`src/rtl/order_book_pkg.sv`:
```
// Shared types and constants for the limit order book matcher.
// Side encoding, FSM states and empty-book sentinel fill bits.
package order_book_pkg;

  localparam logic SIDE_BUY  = 1'b0;
  localparam logic SIDE_SELL = 1'b1;

  typedef enum logic [1:0] {
    IDLE,
    MATCH,
    INSERT
  } state_e;

  // Replicated to PRICE_W: empty bid book reads 0, empty ask reads all-ones
  localparam logic BID_EMPTY_BIT = 1'b0;
  localparam logic ASK_EMPTY_BIT = 1'b1;

endpackage

```
`src/rtl/ob_book_side.sv`:
```
// One side of the book: compacted arrival-ordered storage,
// best-entry scan, append and decrement/remove-with-shift.
module ob_book_side
  import order_book_pkg::*;
#(
  parameter int PRICE_W = 8,
  parameter int QTY_W   = 8,
  parameter int DEPTH   = 8,
  parameter int CNT_W   = $clog2(DEPTH+1),
  parameter bit IS_BID  = 1'b1
) (
  input  logic               clk_i,
  input  logic               reset_i,
  input  logic               app_i,
  input  logic [PRICE_W-1:0] app_price_i,
  input  logic [QTY_W-1:0]   app_qty_i,
  input  logic               dec_i,
  input  logic [QTY_W-1:0]   dec_qty_i,
  output logic [PRICE_W-1:0] best_price_o,
  output logic [QTY_W-1:0]   best_qty_o,
  output logic [CNT_W-1:0]   count_o,
  output logic               empty_o,
  output logic               full_o
);

  localparam int IDX_W = (DEPTH > 1) ? $clog2(DEPTH) : 1;
  localparam logic EMPTY_BIT = IS_BID ? BID_EMPTY_BIT : ASK_EMPTY_BIT;

  logic [PRICE_W-1:0] price_q [DEPTH];
  logic [PRICE_W-1:0] price_d [DEPTH];
  logic [QTY_W-1:0]   qty_q   [DEPTH];
  logic [QTY_W-1:0]   qty_d   [DEPTH];
  logic [CNT_W-1:0]   count_q, count_d;
  logic [IDX_W-1:0]   best_idx;
  logic [PRICE_W-1:0] best_p;

  // Best-price scan; strict compare keeps the oldest entry on ties
  always_comb begin
    best_idx = '0;
    best_p   = price_q[0];
    for (int i = 1; i < DEPTH; i++) begin
      if (CNT_W'(i) < count_q) begin
        if (IS_BID ? (price_q[i] > best_p) : (price_q[i] < best_p)) begin
          best_idx = IDX_W'(i);
          best_p   = price_q[i];
        end
      end
    end
  end

  assign empty_o      = (count_q == '0);
  assign full_o       = (count_q == CNT_W'(DEPTH));
  assign count_o      = count_q;
  assign best_price_o = empty_o ? {PRICE_W{EMPTY_BIT}} : best_p;
  assign best_qty_o   = qty_q[best_idx];

  // Next book contents: fill against best entry, or append at the tail
  always_comb begin
    price_d = price_q;
    qty_d   = qty_q;
    count_d = count_q;
    if (dec_i && !empty_o) begin
      if (dec_qty_i >= qty_q[best_idx]) begin
        for (int i = 0; i < DEPTH-1; i++) begin
          if (IDX_W'(i) >= best_idx) begin
            price_d[i] = price_q[i+1];
            qty_d[i]   = qty_q[i+1];
          end
        end
        count_d = count_q - CNT_W'(1);
      end else begin
        qty_d[best_idx] = qty_q[best_idx] - dec_qty_i;
      end
    end
    if (app_i && !full_o) begin
      for (int i = 0; i < DEPTH; i++) begin
        if (CNT_W'(i) == count_q) begin
          price_d[i] = app_price_i;
          qty_d[i]   = app_qty_i;
        end
      end
      count_d = count_q + CNT_W'(1);
    end
  end

  // Book storage registers
  always_ff @(posedge clk_i) begin
    if (reset_i) begin
      count_q <= '0;
      for (int i = 0; i < DEPTH; i++) begin
        price_q[i] <= '0;
        qty_q[i]   <= '0;
      end
    end else begin
      count_q <= count_d;
      price_q <= price_d;
      qty_q   <= qty_d;
    end
  end

endmodule

```
`src/rtl/order_book_matcher.sv`:
```
// Price-time priority limit order book matcher, one fill per cycle.
// ORDER_BOOK_MIDPOINT_EN: trade at floor of aggressor/resting midpoint.
module order_book_matcher
  import order_book_pkg::*;
#(
  parameter int PRICE_W = 8,
  parameter int QTY_W   = 8,
  parameter int DEPTH   = 8,
  parameter int CNT_W   = $clog2(DEPTH+1)
) (
  input  logic               clk,
  input  logic               reset,
  input  logic               in_valid,
  output logic               in_ready,
  input  logic               in_side,
  input  logic [PRICE_W-1:0] in_price,
  input  logic [QTY_W-1:0]   in_qty,
  output logic               trade_valid,
  output logic [PRICE_W-1:0] trade_price,
  output logic [QTY_W-1:0]   trade_qty,
  output logic               trade_side,
  output logic               reject,
  output logic [PRICE_W-1:0] best_bid,
  output logic [PRICE_W-1:0] best_ask,
  output logic [CNT_W-1:0]   bid_count,
  output logic [CNT_W-1:0]   ask_count
);

  state_e             state_q, state_d;
  logic               agg_side_q, agg_side_d;
  logic [PRICE_W-1:0] agg_price_q, agg_price_d;
  logic [QTY_W-1:0]   agg_qty_q, agg_qty_d;
  logic               tv_q, tv_d, ts_q, ts_d, rej_q, rej_d;
  logic [PRICE_W-1:0] tp_q, tp_d, exec_price;
  logic [QTY_W-1:0]   tq_q, tq_d, fill;

  logic               bid_app, ask_app, bid_dec, ask_dec;
  logic [QTY_W-1:0]   bid_bq, ask_bq, opp_qty;
  logic               bid_empty, ask_empty, bid_full, ask_full;
  logic [PRICE_W-1:0] opp_price;
  logic               opp_empty, own_full, is_buy, crosses;

  ob_book_side #(
    .PRICE_W(PRICE_W), .QTY_W(QTY_W), .DEPTH(DEPTH),
    .CNT_W(CNT_W), .IS_BID(1'b1)
  ) u_bid (
    .clk_i(clk), .reset_i(reset),
    .app_i(bid_app), .app_price_i(agg_price_q), .app_qty_i(agg_qty_q),
    .dec_i(bid_dec), .dec_qty_i(fill),
    .best_price_o(best_bid), .best_qty_o(bid_bq), .count_o(bid_count),
    .empty_o(bid_empty), .full_o(bid_full)
  );

  ob_book_side #(
    .PRICE_W(PRICE_W), .QTY_W(QTY_W), .DEPTH(DEPTH),
    .CNT_W(CNT_W), .IS_BID(1'b0)
  ) u_ask (
    .clk_i(clk), .reset_i(reset),
    .app_i(ask_app), .app_price_i(agg_price_q), .app_qty_i(agg_qty_q),
    .dec_i(ask_dec), .dec_qty_i(fill),
    .best_price_o(best_ask), .best_qty_o(ask_bq), .count_o(ask_count),
    .empty_o(ask_empty), .full_o(ask_full)
  );

  assign is_buy    = (agg_side_q == SIDE_BUY);
  assign opp_price = is_buy ? best_ask : best_bid;
  assign opp_qty   = is_buy ? ask_bq : bid_bq;
  assign opp_empty = is_buy ? ask_empty : bid_empty;
  assign own_full  = is_buy ? bid_full : ask_full;
  assign crosses   = !opp_empty && (agg_qty_q != '0) &&
                     (is_buy ? (agg_price_q >= opp_price)
                             : (agg_price_q <= opp_price));
  assign fill      = (agg_qty_q < opp_qty) ? agg_qty_q : opp_qty;

`ifdef ORDER_BOOK_MIDPOINT_EN
  logic [PRICE_W:0] px_sum;
  assign px_sum     = {1'b0, agg_price_q} + {1'b0, opp_price};
  assign exec_price = px_sum[PRICE_W:1];
`else
  assign exec_price = opp_price;
`endif

  assign in_ready    = (state_q == IDLE);
  assign trade_valid = tv_q;
  assign trade_price = tp_q;
  assign trade_qty   = tq_q;
  assign trade_side  = ts_q;
  assign reject      = rej_q;

  // FSM next state, book commands and trade/reject outputs
  always_comb begin
    state_d     = state_q;
    agg_side_d  = agg_side_q;
    agg_price_d = agg_price_q;
    agg_qty_d   = agg_qty_q;
    tv_d        = 1'b0;
    tp_d        = tp_q;
    tq_d        = tq_q;
    ts_d        = ts_q;
    rej_d       = 1'b0;
    bid_app     = 1'b0;
    ask_app     = 1'b0;
    bid_dec     = 1'b0;
    ask_dec     = 1'b0;
    unique case (state_q)
      IDLE: begin
        if (in_valid) begin
          agg_side_d  = in_side;
          agg_price_d = in_price;
          agg_qty_d   = in_qty;
          state_d     = (in_qty == '0) ? INSERT : MATCH;
        end
      end
      MATCH: begin
        if (crosses) begin
          tv_d      = 1'b1;
          tp_d      = exec_price;
          tq_d      = fill;
          ts_d      = agg_side_q;
          agg_qty_d = agg_qty_q - fill;
          ask_dec   = is_buy;
          bid_dec   = !is_buy;
        end else begin
          state_d = (agg_qty_q != '0) ? INSERT : IDLE;
        end
      end
      INSERT: begin
        if ((agg_qty_q == '0) || own_full) begin
          rej_d = 1'b1;
        end else begin
          bid_app = is_buy;
          ask_app = !is_buy;
        end
        state_d = IDLE;
      end
      default: state_d = IDLE;
    endcase
  end

  // State, aggressor and output registers
  always_ff @(posedge clk) begin
    if (reset) begin
      state_q     <= IDLE;
      agg_side_q  <= SIDE_BUY;
      agg_price_q <= '0;
      agg_qty_q   <= '0;
      tv_q        <= 1'b0;
      tp_q        <= '0;
      tq_q        <= '0;
      ts_q        <= 1'b0;
      rej_q       <= 1'b0;
    end else begin
      state_q     <= state_d;
      agg_side_q  <= agg_side_d;
      agg_price_q <= agg_price_d;
      agg_qty_q   <= agg_qty_d;
      tv_q        <= tv_d;
      tp_q        <= tp_d;
      tq_q        <= tq_d;
      ts_q        <= ts_d;
      rej_q       <= rej_d;
    end
  end

endmodule
```
`config.mk`:
```
export PLATFORM = ihp-sg13g2
export DESIGN_NAME = order_book_matcher
export DESIGN_NICKNAME = d
export VERILOG_FILES = /design/src/rtl/order_book_pkg.sv /design/src/rtl/ob_book_side.sv /design/src/rtl/order_book_matcher.sv
export SDC_FILE = /design/constraint.sdc
export NUM_CORES = 1
export LEC_CHECK = 0
export BUFFER_PORTS_ARGS = -buffer_cell sg13g2_buf_4
export CORE_AREA = 25 25 445 532
export CTS_BUF_LIST = sg13g2_buf_4
export DETAILED_ROUTE_END_ITERATION = 10
export DIE_AREA = 0 0 470 557
export HOLD_SLACK_MARGIN = 0.12
export PLACE_DENSITY = 0.32
export SETUP_SLACK_MARGIN = 0.2
export SYNTH_ARGS = -nofsm -noshare
export SYNTH_HDL_FRONTEND = slang
export SYNTH_SLANG_ARGS = --single-unit
```
`constraint.sdc`:
```
create_clock -name clk -period 13.5 [get_ports clk]
set_input_delay 0 -clock clk [delete_from_list [all_inputs] [get_ports clk]]
set_output_delay 0 -clock clk [all_outputs]
set_load 0.01 [all_outputs]
```
==> flow_metrics.env, run 1 <==
export IMPL_status="complete, but fails checks"
export IMPL_violations="fanout limit"
export IMPL_first_global_vias=27743
export IMPL_cp_arrival_ps=12580
export IMPL_globalRouteTotalUtil=0.0842
export IMPL_wl_metal2_um=91700
export IMPL_wl_metal4_um=5970
export IMPL_p_clk_frac=0.281
export IMPL_seq_power_share=0.590
export IMPL_cts_max_path_buffers=3
export IMPL_netlist_area_leader_share=0.306
export IMPL_synth_top_area_cell="dfrbpq_1"
export IMPL_start_util=0.229
export IMPL_cpMaxStageDelayCell="a221oi_1"
export IMPL_path_depth=57
export IMPL_die_area_sq_um=262000
export IMPL_hold_path_class="primary input to flip-flop"
export IMPL_die_w_um=470
export IMPL_avgSynthCellArea_sq_um=13.1
export IMPL_fp_coreArea_sq_um=211000
export IMPL_placementRows=133
export IMPL_total_leakage_power_nw=10000
export IMPL_vdd_drop_max_mv=0.815
export IMPL_drt_pass1_iterations=5
export IMPL_period_share=0.900
export IMPL_post_drt_via_cell_ratio=6.84
export IMPL_ys_top_cells_by_count="buf_1 (361), a21oi_1 (340), nand2_1 (322), dfrbpq_1 (302), nor2_1 (295)"
export IMPL_ys_ff_latch=302
export IMPL_io_pins=64
export IMPL_routed_wl_um=174000
export IMPL_utilization=0.244
export IMPL_post_synth_top_count_cell="buf_1"
export IMPL_antenna_found_initial=1
export IMPL_tns_ps=0
export IMPL_yosysWarnings=1
export IMPL_path_common_cell="buf_1"
export IMPL_rsz0062_at_grt="no"
export IMPL_cpLargestDelayFamily="compound AO/OA/AOI/OAI gates"
export IMPL_clk_latency_ps=590
export IMPL_crit_required_ps=13930
export IMPL_netlist_cell_type_count=38
export IMPL_cts_tree="done"
export IMPL_drv_cap=0
export IMPL_drc=0
export IMPL_area_growth_synth_to_final_pct=6.40
export IMPL_drt_iter0_drc=1897
export IMPL_wl_per_cell_um=43.3
export IMPL_switching_share=0.243
export IMPL_clock_fmax_mhz=82.3
export IMPL_gp_congestion=0.479
export IMPL_grt_pass1_wl_um=242000
export IMPL_path_class="flip-flop to flip-flop"
export IMPL_reg2regPathDepth=57
export IMPL_whs_path_depth=6
export IMPL_drive_above_1_share=0.0548
export IMPL_num_antenna_cells=0
export IMPL_wl_metal3_um=76000
export IMPL_synth_area_top_cells="dfrbpq_1 (31%), mux2_1 (6.6%), a21oi_1 (6.4%)"
export IMPL_final_nets=3990
export IMPL_clkSlewWorstSetupHoldPaths_ps=50
export IMPL_io_buffers=63
export IMPL_num_vias=27447
export IMPL_switchingPower_mw=0.502
export IMPL_drv_fanout=1
export IMPL_root_buffer="buf_4"
export IMPL_relSlewSlack=0.647
export IMPL_routed_top_layer="Metal5"
export IMPL_tightest_slew_ps=885
export IMPL_htree_levels=4
export IMPL_drtAntennaViolNets=0
export IMPL_slew_violations=0
export IMPL_die_h_um=557
export IMPL_yosysSeqAreaShare=0.306
export IMPL_critPathBufInv=13
export IMPL_synthCells=3689
export IMPL_syn_area_sq_um=48400
export IMPL_numCtsBuffers=85
export IMPL_p_per_area_nw_per_um2=40.2
export IMPL_grt_overflow=0
export IMPL_critPathLaunchType="flip-flop"
export IMPL_cts_sinks=302
export IMPL_finalClockSkew_ps=37.8
export IMPL_pwr_share_comb=0.129
export IMPL_synth_flop_cell="dfrbpq_1"
export IMPL_hold_viol=0
export IMPL_p_int_mw=1.56
export IMPL_tap_cells=0
export IMPL_dp_hpwl_um=139000
export IMPL_min_period_ps=12150
export IMPL_worst_setup_path_end_kind="flip-flop"
export IMPL_setup_violations=0
export IMPL_grt_max_degree=17
export IMPL_max_stage_delay_ps=450
export IMPL_cp_max_fo=8
## layout make-up
cell class,count,area [sq um]
flip-flops and latches,302,14800
repair buffers,445,4280
clock inverters,33,207
inverters,164,893
tie cells,302,2190
fillers,15177,159000
multi-input cells,2670,27700
clock buffers,97,1410
## power groups by stage
| stage | combinational (mW) | clock, mW | sequential [mW] |
|---|---|---|---|
| after floorplan | 0.174 | 0 | 1.23 |
| after global placement | 0.258 | 0 | 1.24 |
| after detailed placement | 0.256 | 0 | 1.24 |
| after CTS | 0.270 | 0.587 | 1.22 |
| after global routing | 0.297 | 0.636 | 1.22 |
| final | 0.267 | 0.581 | 1.22 |
## kinds of logic after synthesis
| kind of cell | share of synthesized area |
|---|---|
| compound gates | 0.241 |
| xor+xnor | 0.0213 |
| buf+inv | 0.122 |
| flops | 0.306 |
| mux | 0.0676 |
| other cells | 0.000150 |
| simple gates | 0.243 |
## registers in the layout, summed over array words and instances (netlist names), 2 cells and up
signal         cells
u_bid.price_q     64
u_bid.count_o      4
u_ask.price_q     64
u_ask.qty_q       64
u_bid.qty_q       64
trade_price        8
trade_qty          8
u_ask.count_o      4
state_q            2
agg_qty_q          8
agg_price_q        8
## layout by cell type, fill, tap and decap left out, drive strengths merged, types with 64 or more instances in the layout
cell / count
a221oi: 210
dfrbpq: 302
nand2: 324
and2: 99
inv: 197
tiehi: 302
a22oi: 178
nand3: 174
nor3: 95
mux2: 178
a21oi: 352
a21o: 64
dlygate4sd3: 64
o21ai: 286
nor2: 299
nand2b: 73
buf: 478
## worst paths after layout
check / end / startpoint / slack [ps]
worst max register to register: u_ask.price_q[40] / u_bid.price_q[58] / 1350
worst max-delay path: u_ask.price_q[40] / u_bid.price_q[58] / 1350
worst min-delay path: state_q[0] / in_qty[1] / 210
worst min register to register: trade_qty[0] / trade_qty[0] / 310
## metrics by stage
step,std cells,power [mW],area [sq um],worst slack (ps),hold slack (ps)
after floorplan,3990,1.40,50600,5360,106
after global placement,3812,1.49,48700,1470,185
after detailed placement,3812,1.49,48700,1240,189
after CTS,4005,2.08,51400,1110,129
after global routing,4013,2.15,51500,341,137
final,4013,2.07,51500,1350,209
## worst register-to-register path: cells and delay by family (launching register included)
kind	cells	stage delay, ps
compound gates	20	4580
xor+xnor	2	250
buf+inv	13	2990
flops	1	240
mux	5	1020
simple gates	17	2930
## layer usage
layer | GRT usage | vias up
Metal2 | 0.207 | 13327
Metal5 | 0 | -
Metal1 | - | 13457
Metal4 | 0.00311 | 8
Metal3 | 0.134 | 655
## repair_timing
item,4_1_cts,5_1_grt
setup endpoints to repair,0,30
resized for setup,0,2
hold buffers,63,1
setup buffers,0,7
hold endpoints to repair,61,1
No activity file was read; power rests on OpenSTA's default activity.
==> run 2, diff against run 1 <==
--- a/config.mk
+++ b/config.mk
@@ -11,7 +11,7 @@
 export DETAILED_ROUTE_END_ITERATION = 10
 export DIE_AREA = 0 0 470 557
 export HOLD_SLACK_MARGIN = 0.12
-export PLACE_DENSITY = 0.32
+export PLACE_DENSITY = 0.46
 export SETUP_SLACK_MARGIN = 0.2
 export SYNTH_ARGS = -nofsm -noshare
 export SYNTH_HDL_FRONTEND = slang
==> constraint.sdc (replaced) <==
create_clock -name clk -period 11.62 [get_ports clk]
set_input_delay 0 -clock clk [delete_from_list [all_inputs] [get_ports clk]]
set_output_delay 0 -clock clk [all_outputs]
set_load 0.01 [all_outputs]
==> run 2 against run 1 <==
The flow still finishes with violations (fanout limit). Combinational power grew 16%. Non-clock buffer count rose by 21. Critical path depth rose by 2. Sequential share of layout area hardly changed. Wire length fell by 12%. Clock-buffer cell count down 16. Global-route usage shrank 1.1 points. First-iteration DRC count grew 13%. Clock power is 2% higher. Critical path type unchanged. Critical endpoint is now u_ask.price_q[22].
==> flow_metrics.env, run 2 (same netlist as run 1, synthesis figures left out) <==
export IMPL_status="complete, but fails checks"
export IMPL_violations="fanout limit"
export IMPL_hold_path_class="primary input to flip-flop"
export IMPL_vdd_drop_max_mv=1.91
export IMPL_p_per_area_nw_per_um2=45.1
export IMPL_io_buffers=63
export IMPL_antenna_found_initial=0
export IMPL_globalRouteTotalUtil=0.0734
export IMPL_period_share=0.931
export IMPL_drt_pass1_iterations=5
export IMPL_num_vias=28095
export IMPL_rsz0062_at_grt="yes"
export IMPL_reg2reg_to="u_ask.price_q[22]"
export IMPL_critPathLaunchType="flip-flop"
export IMPL_crit_required_ps=11990
export IMPL_hold_end="agg_qty_q[0]"
export IMPL_worst_setup_path_end_kind="flip-flop"
export IMPL_rr_startpoint="u_bid.price_q[55]"
export IMPL_p_clk_frac=0.256
export IMPL_seq_power_share=0.611
export IMPL_drive_above_1_share=0.0554
export IMPL_root_buffer="buf_4"
export IMPL_drc=0
export IMPL_total_leakage_power_nw=10100
export IMPL_final_nets=4006
export IMPL_cp_max_fo=8
export IMPL_final_common_cell="buf_1"
export IMPL_numCtsBuffers=80
export IMPL_p_int_mw=1.76
export IMPL_clock_fmax_mhz=92.4
export IMPL_htree_levels=4
export IMPL_cts_sinks=302
export IMPL_first_global_vias=26821
export IMPL_switchingPower_mw=0.545
export IMPL_clkSlewWorstSetupHoldPaths_ps=50
export IMPL_grt_overflow=0
export IMPL_drv_fanout=1
export IMPL_path_common_cell="buf_1"
export IMPL_placementRows=133
export IMPL_tightest_slew_ps=802
export IMPL_cpMaxStageDelayCell="a21oi_1"
export IMPL_whs_path_depth=6
export IMPL_setup_violations=0
export IMPL_path_class="flip-flop to flip-flop"
export IMPL_grt_max_degree=17
export IMPL_cp_arrival_ps=11190
export IMPL_instances_no_fill=4023
export IMPL_drv_cap=0
export IMPL_cts_tree="done"
export IMPL_slew_violations=0
export IMPL_finalClockSkew_ps=23.4
export IMPL_die_h_um=557
export IMPL_pwr_share_comb=0.134
export IMPL_utilization=0.244
export IMPL_final_cell_mix="buf_1 (339), a21oi_1 (337), nand2_1 (322), dfrbpq_1 (302), tiehi (302)"
export IMPL_die_w_um=470
export IMPL_clk_latency_ps=530
export IMPL_max_stage_delay_ps=360
export IMPL_reg2regPathDepth=59
export IMPL_io_pins=64
export IMPL_fp_coreArea_sq_um=211000
export IMPL_hp_start="in_qty[0]"
export IMPL_num_antenna_cells=0
export IMPL_r2r_slack_ps=800
export IMPL_grt_pass1_wl_um=217000
export IMPL_tap_cells=0
export IMPL_relSlewSlack=0.680
export IMPL_post_drt_via_cell_ratio=6.98
export IMPL_cts_max_path_buffers=3
export IMPL_dp_hpwl_um=122000
export IMPL_start_util=0.229
export IMPL_hold_viol=0
export IMPL_area_growth_synth_to_final_pct=6.23
export IMPL_power_mw=2.32
export IMPL_min_period_ps=10820
export IMPL_gp_congestion=0.495
export IMPL_drt_iter0_drc=2148
export IMPL_routed_wl_um=153000
export IMPL_switching_share=0.235
export IMPL_worst_hold_slack_ps=221
export IMPL_wl_per_cell_um=38.0
export IMPL_place_inst=3814
export IMPL_tns_ps=0
export IMPL_drtAntennaViolNets=0
export IMPL_n_fill_cell=15063
export IMPL_die_area_sq_um=262000
[run 2: repair_timing]
action | 4_1_cts | 5_1_grt
resized for setup | 0 | 12
setup buffers | 2 | 37
hold endpoints to repair | 81 | 2
pin swaps | 1 | 11
endpoints found under the setup margin | 14 | 247
hold buffers | 48 | 3
[run 2: critical path: cells and delay by family (launching register included)]
family,cells,cell delay (ps)
flip-flops,1,210
multiplexers,4,900
AND/OR/NAND/NOR,21,3670
AO/OA/AOI/OAI,19,3330
buffers and inverters,15,2560
[run 2: power by group through the flow]
stage               clock network [mW]  logic [mW]  registers (mW)
floorplan                            0       0.202            1.43
global placement                     0       0.282            1.44
detailed placement                   0       0.281            1.44
CTS                              0.594       0.293            1.42
global route                     0.646       0.338            1.42
finish                           0.593       0.310            1.42
[run 2: stage by stage]
stage / worst slack [ps] / cell area, sq um
after global placement: 429 / 48800
after global routing: 171 / 51400
after floorplan: 3480 / 50600
final: 801 / 51400
after CTS: 286 / 51000
after detailed placement: 91.5 / 48800
[run 2: worst max-delay path by stage]
| stage | from | slack (ps) | endpoint | cells after the start |
|---|---|---|---|---|
| after CTS | u_bid.price_q[55] | 290 | u_bid.qty_q[52] | 57 |
| after global placement | u_bid.price_q[55] | 430 | u_ask.price_q[42] | 55 |
| after global routing | u_bid.price_q[55] | 170 | u_bid.qty_q[29] | 63 |
| after detailed placement | u_bid.price_q[55] | 90 | u_bid.qty_q[48] | 54 |
| after floorplan | u_bid.price_q[63] | 3480 | u_ask.qty_q[42] | 69 |
| final | u_bid.price_q[55] | 800 | u_ask.price_q[22] | 59 |
[run 2: cell type report]
cell class	count	area, sq um	share of cell area
Clock buffer	81	1180	0.0229
Clock inverter	38	238	0.00463
Timing Repair Buffer	466	4360	0.0848
Inverter	164	893	0.0174
Multi-Input combinational cell	2670	27700	0.540
Tie cell	302	2190	0.0426
Sequential cell	302	14800	0.288
[run 2: per-layer routing]
metal,routed length [um],global-route usage,vias up
Metal1,-,-,13499
Metal2,79200,0.186,13521
Metal3,64400,0.112,1069
Metal4,8960,0.00301,6
Metal5,45,0,-
==> run 3, diff against run 2 <==
--- a/config.mk
+++ b/config.mk
@@ -6,12 +6,12 @@
 export NUM_CORES = 1
 export LEC_CHECK = 0
 export BUFFER_PORTS_ARGS = -buffer_cell sg13g2_buf_4
-export CORE_AREA = 25 25 445 532
+export CORE_AREA = 25 25 277 331
 export CTS_BUF_LIST = sg13g2_buf_4
 export DETAILED_ROUTE_END_ITERATION = 10
-export DIE_AREA = 0 0 470 557
+export DIE_AREA = 0 0 302 356
 export HOLD_SLACK_MARGIN = 0.12
-export PLACE_DENSITY = 0.46
+export PLACE_DENSITY = 0.92
 export SETUP_SLACK_MARGIN = 0.2
 export SYNTH_ARGS = -nofsm -noshare
 export SYNTH_HDL_FRONTEND = slang
==> run 3 against run 2 <==
The run now ends clean. Power is 5.5% lower. First-iteration DRC count increased by 59%. Clock power shrank 15%. Critical path type unchanged. Largest power group unchanged. Via count rose by 4.4%. Hold slack got worse by 69 ps. Clock-buffer cell count down 16. Die area down 59%. Core utilization rose by 42 points. Critical path depth up 1. Sequential share of layout area increased by 0.36 points.
==> flow_metrics.env, run 3 (same netlist as run 1, synthesis figures left out) <==
export IMPL_power_mw=2.19
export IMPL_tightest_slew_ps=708
export IMPL_path_class="flip-flop to flip-flop"
export IMPL_cpMaxStageDelayCell="a221oi_1"
export IMPL_slew_violations=0
export IMPL_drv_fanout=0
export IMPL_period_share=0.930
export IMPL_drtAntennaViolNets=0
export IMPL_root_buffer="buf_4"
export IMPL_critPathBufInv=16
export IMPL_total_leakage_power_nw=1820
export IMPL_switchingPower_mw=0.486
export IMPL_final_common_cell="a21oi_1"
export IMPL_rsz0062_at_grt="no"
export IMPL_gp_congestion=0.576
export IMPL_hp_start="in_price[2]"
export IMPL_r2r_slack_ps=820
export IMPL_die_area_sq_um=108000
export IMPL_cp_max_fo=8
export IMPL_drt_pass1_iterations=7
export IMPL_cts_max_path_buffers=3
export IMPL_tap_cells=0
export IMPL_pwr_share_comb=0.125
export IMPL_hold_viol=0
export IMPL_seq_power_share=0.645
export IMPL_grt_overflow=0
export IMPL_setup_violations=0
export IMPL_drv_cap=0
export IMPL_cts_sinks=302
export IMPL_post_drt_via_cell_ratio=7.38
export IMPL_drive_above_1_share=0.0498
export IMPL_wl_per_cell_um=30.6
export IMPL_clkSlewWorstSetupHoldPaths_ps=50
export IMPL_drt_iter0_drc=3405
export IMPL_p_clk_frac=0.230
export IMPL_status="completed"
export IMPL_cp_arrival_ps=11130
export IMPL_antenna_found_initial=0
export IMPL_io_buffers=63
export IMPL_worst_setup_path_end_kind="flip-flop"
export IMPL_min_period_ps=10800
export IMPL_switching_share=0.222
export IMPL_rr_startpoint="u_bid.price_q[58]"
export IMPL_path_common_cell="buf_1"
export IMPL_max_stage_delay_ps=440
export IMPL_tns_ps=0
export IMPL_crit_required_ps=11950
export IMPL_vdd_drop_max_mv=2.03
export IMPL_clk_latency_ps=470
export IMPL_fp_coreArea_sq_um=76100
export IMPL_first_global_vias=26269
export IMPL_cpLargestDelayFamily="compound AO/OA/AOI/OAI gates"
export IMPL_final_cell_mix="a21oi_1 (339), buf_1 (326), nand2_1 (321), dfrbpq_1 (302), tiehi (302)"
export IMPL_finalClockSkew_ps=43.6
export IMPL_hold_path_class="primary input to flip-flop"
export IMPL_routed_wl_um=121000
export IMPL_reg2reg_to="u_ask.count_o[2]"
export IMPL_numCtsBuffers=62
export IMPL_die_w_um=302
export IMPL_htree_levels=3
export IMPL_whs_path_depth=4
export IMPL_hold_end="agg_price_q[2]"
export IMPL_globalRouteTotalUtil=0.144
export IMPL_clock_fmax_mhz=92.6
export IMPL_num_vias=29325
export IMPL_cts_tree="done"
export IMPL_num_antenna_cells=0
export IMPL_placementRows=80
export IMPL_grt_pass1_wl_um=184000
export IMPL_final_nets=3955
export IMPL_dp_hpwl_um=95500
export IMPL_grt_max_degree=9
export IMPL_start_util=0.636
export IMPL_p_per_area_nw_per_um2=43.2
export IMPL_reg2regPathDepth=60
export IMPL_p_int_mw=1.70
export IMPL_die_h_um=356
export IMPL_relSlewSlack=0.718
export IMPL_critPathLaunchType="flip-flop"
export IMPL_drc=0
export IMPL_io_pins=64
export IMPL_area_growth_synth_to_final_pct=4.91
-- run 3: cell types whose count changed in the layout (fill, tap and decap cells not counted), sizes merged --
cell and delta:
dlygate4sd3 -15, buf -34
-- run 3: metrics by stage --
stage,util,cell area (sq um),cells,worst slack (ps),hold slack [ps]
4_1_cts,0.664,50500,3948,382,149
3_5_place_dp,0.641,48700,3809,452,189
5_1_grt,0.667,50800,3974,135,132
6_report,0.667,50800,3974,816,152
2_1_floorplan,-,50600,3990,3480,106
3_3_place_gp,0.641,48700,3809,945,178
-- run 3: worst max path at each step --
stage / slack (ps) / depth (start not counted) / startpoint / end
after global routing: 130 / 59 / u_bid.price_q[58] / u_ask.price_q[31]
after detailed placement: 450 / 54 / u_bid.price_q[58] / u_bid.price_q[48]
after CTS: 380 / 54 / u_bid.price_q[58] / u_bid.price_q[48]
after floorplan: 3480 / 69 / u_bid.price_q[63] / u_ask.qty_q[42]
after global placement: 940 / 54 / u_bid.price_q[58] / u_bid.price_q[49]
final: 820 / 60 / u_bid.price_q[58] / u_ask.count_o[2]
-- run 3: metal layers --
metal | up-vias | wire [um] | share of wire | GRT usage
Metal5 | - | 612 | 0.0050 | 0.000386
Metal4 | 90 | 17900 | 0.15 | 0.0251
Metal3 | 2477 | 50300 | 0.41 | 0.211
Metal2 | 13375 | 52700 | 0.43 | 0.354
Metal1 | 13383 | - | - | -
-- run 3: power by group through the flow --
stage	registers, mW	logic [mW]	clock network (mW)
3_5_place_dp	1.43	0.249	0
2_1_floorplan	1.43	0.202	0
3_3_place_gp	1.43	0.245	0
5_1_grt	1.41	0.290	0.541
4_1_cts	1.41	0.258	0.495
6_report	1.41	0.273	0.505
-- run 3: tightest hold or removal path: cells and delay by family --
kind,cells,cell delay (ps)
simple gates,1,30
compound gates,1,80
buf+inv,2,440
-- run 3: area by class of cell --
class                   instances  area [sq um]
clock buffers                  65           943
clock inverters                38           250
fillers                      3788         25300
inverters                     164           893
multi-input cells            2670         27700
flip-flops and latches        302         14800
tie cells                     302          2190
repair buffers                433          3960
-- run 3: timing repair --
item,CTS,global route
hold buffers,36,0
setup endpoints to repair,0,247
hold endpoints to repair,67,0
gates resized for setup,0,5
setup buffers,0,26
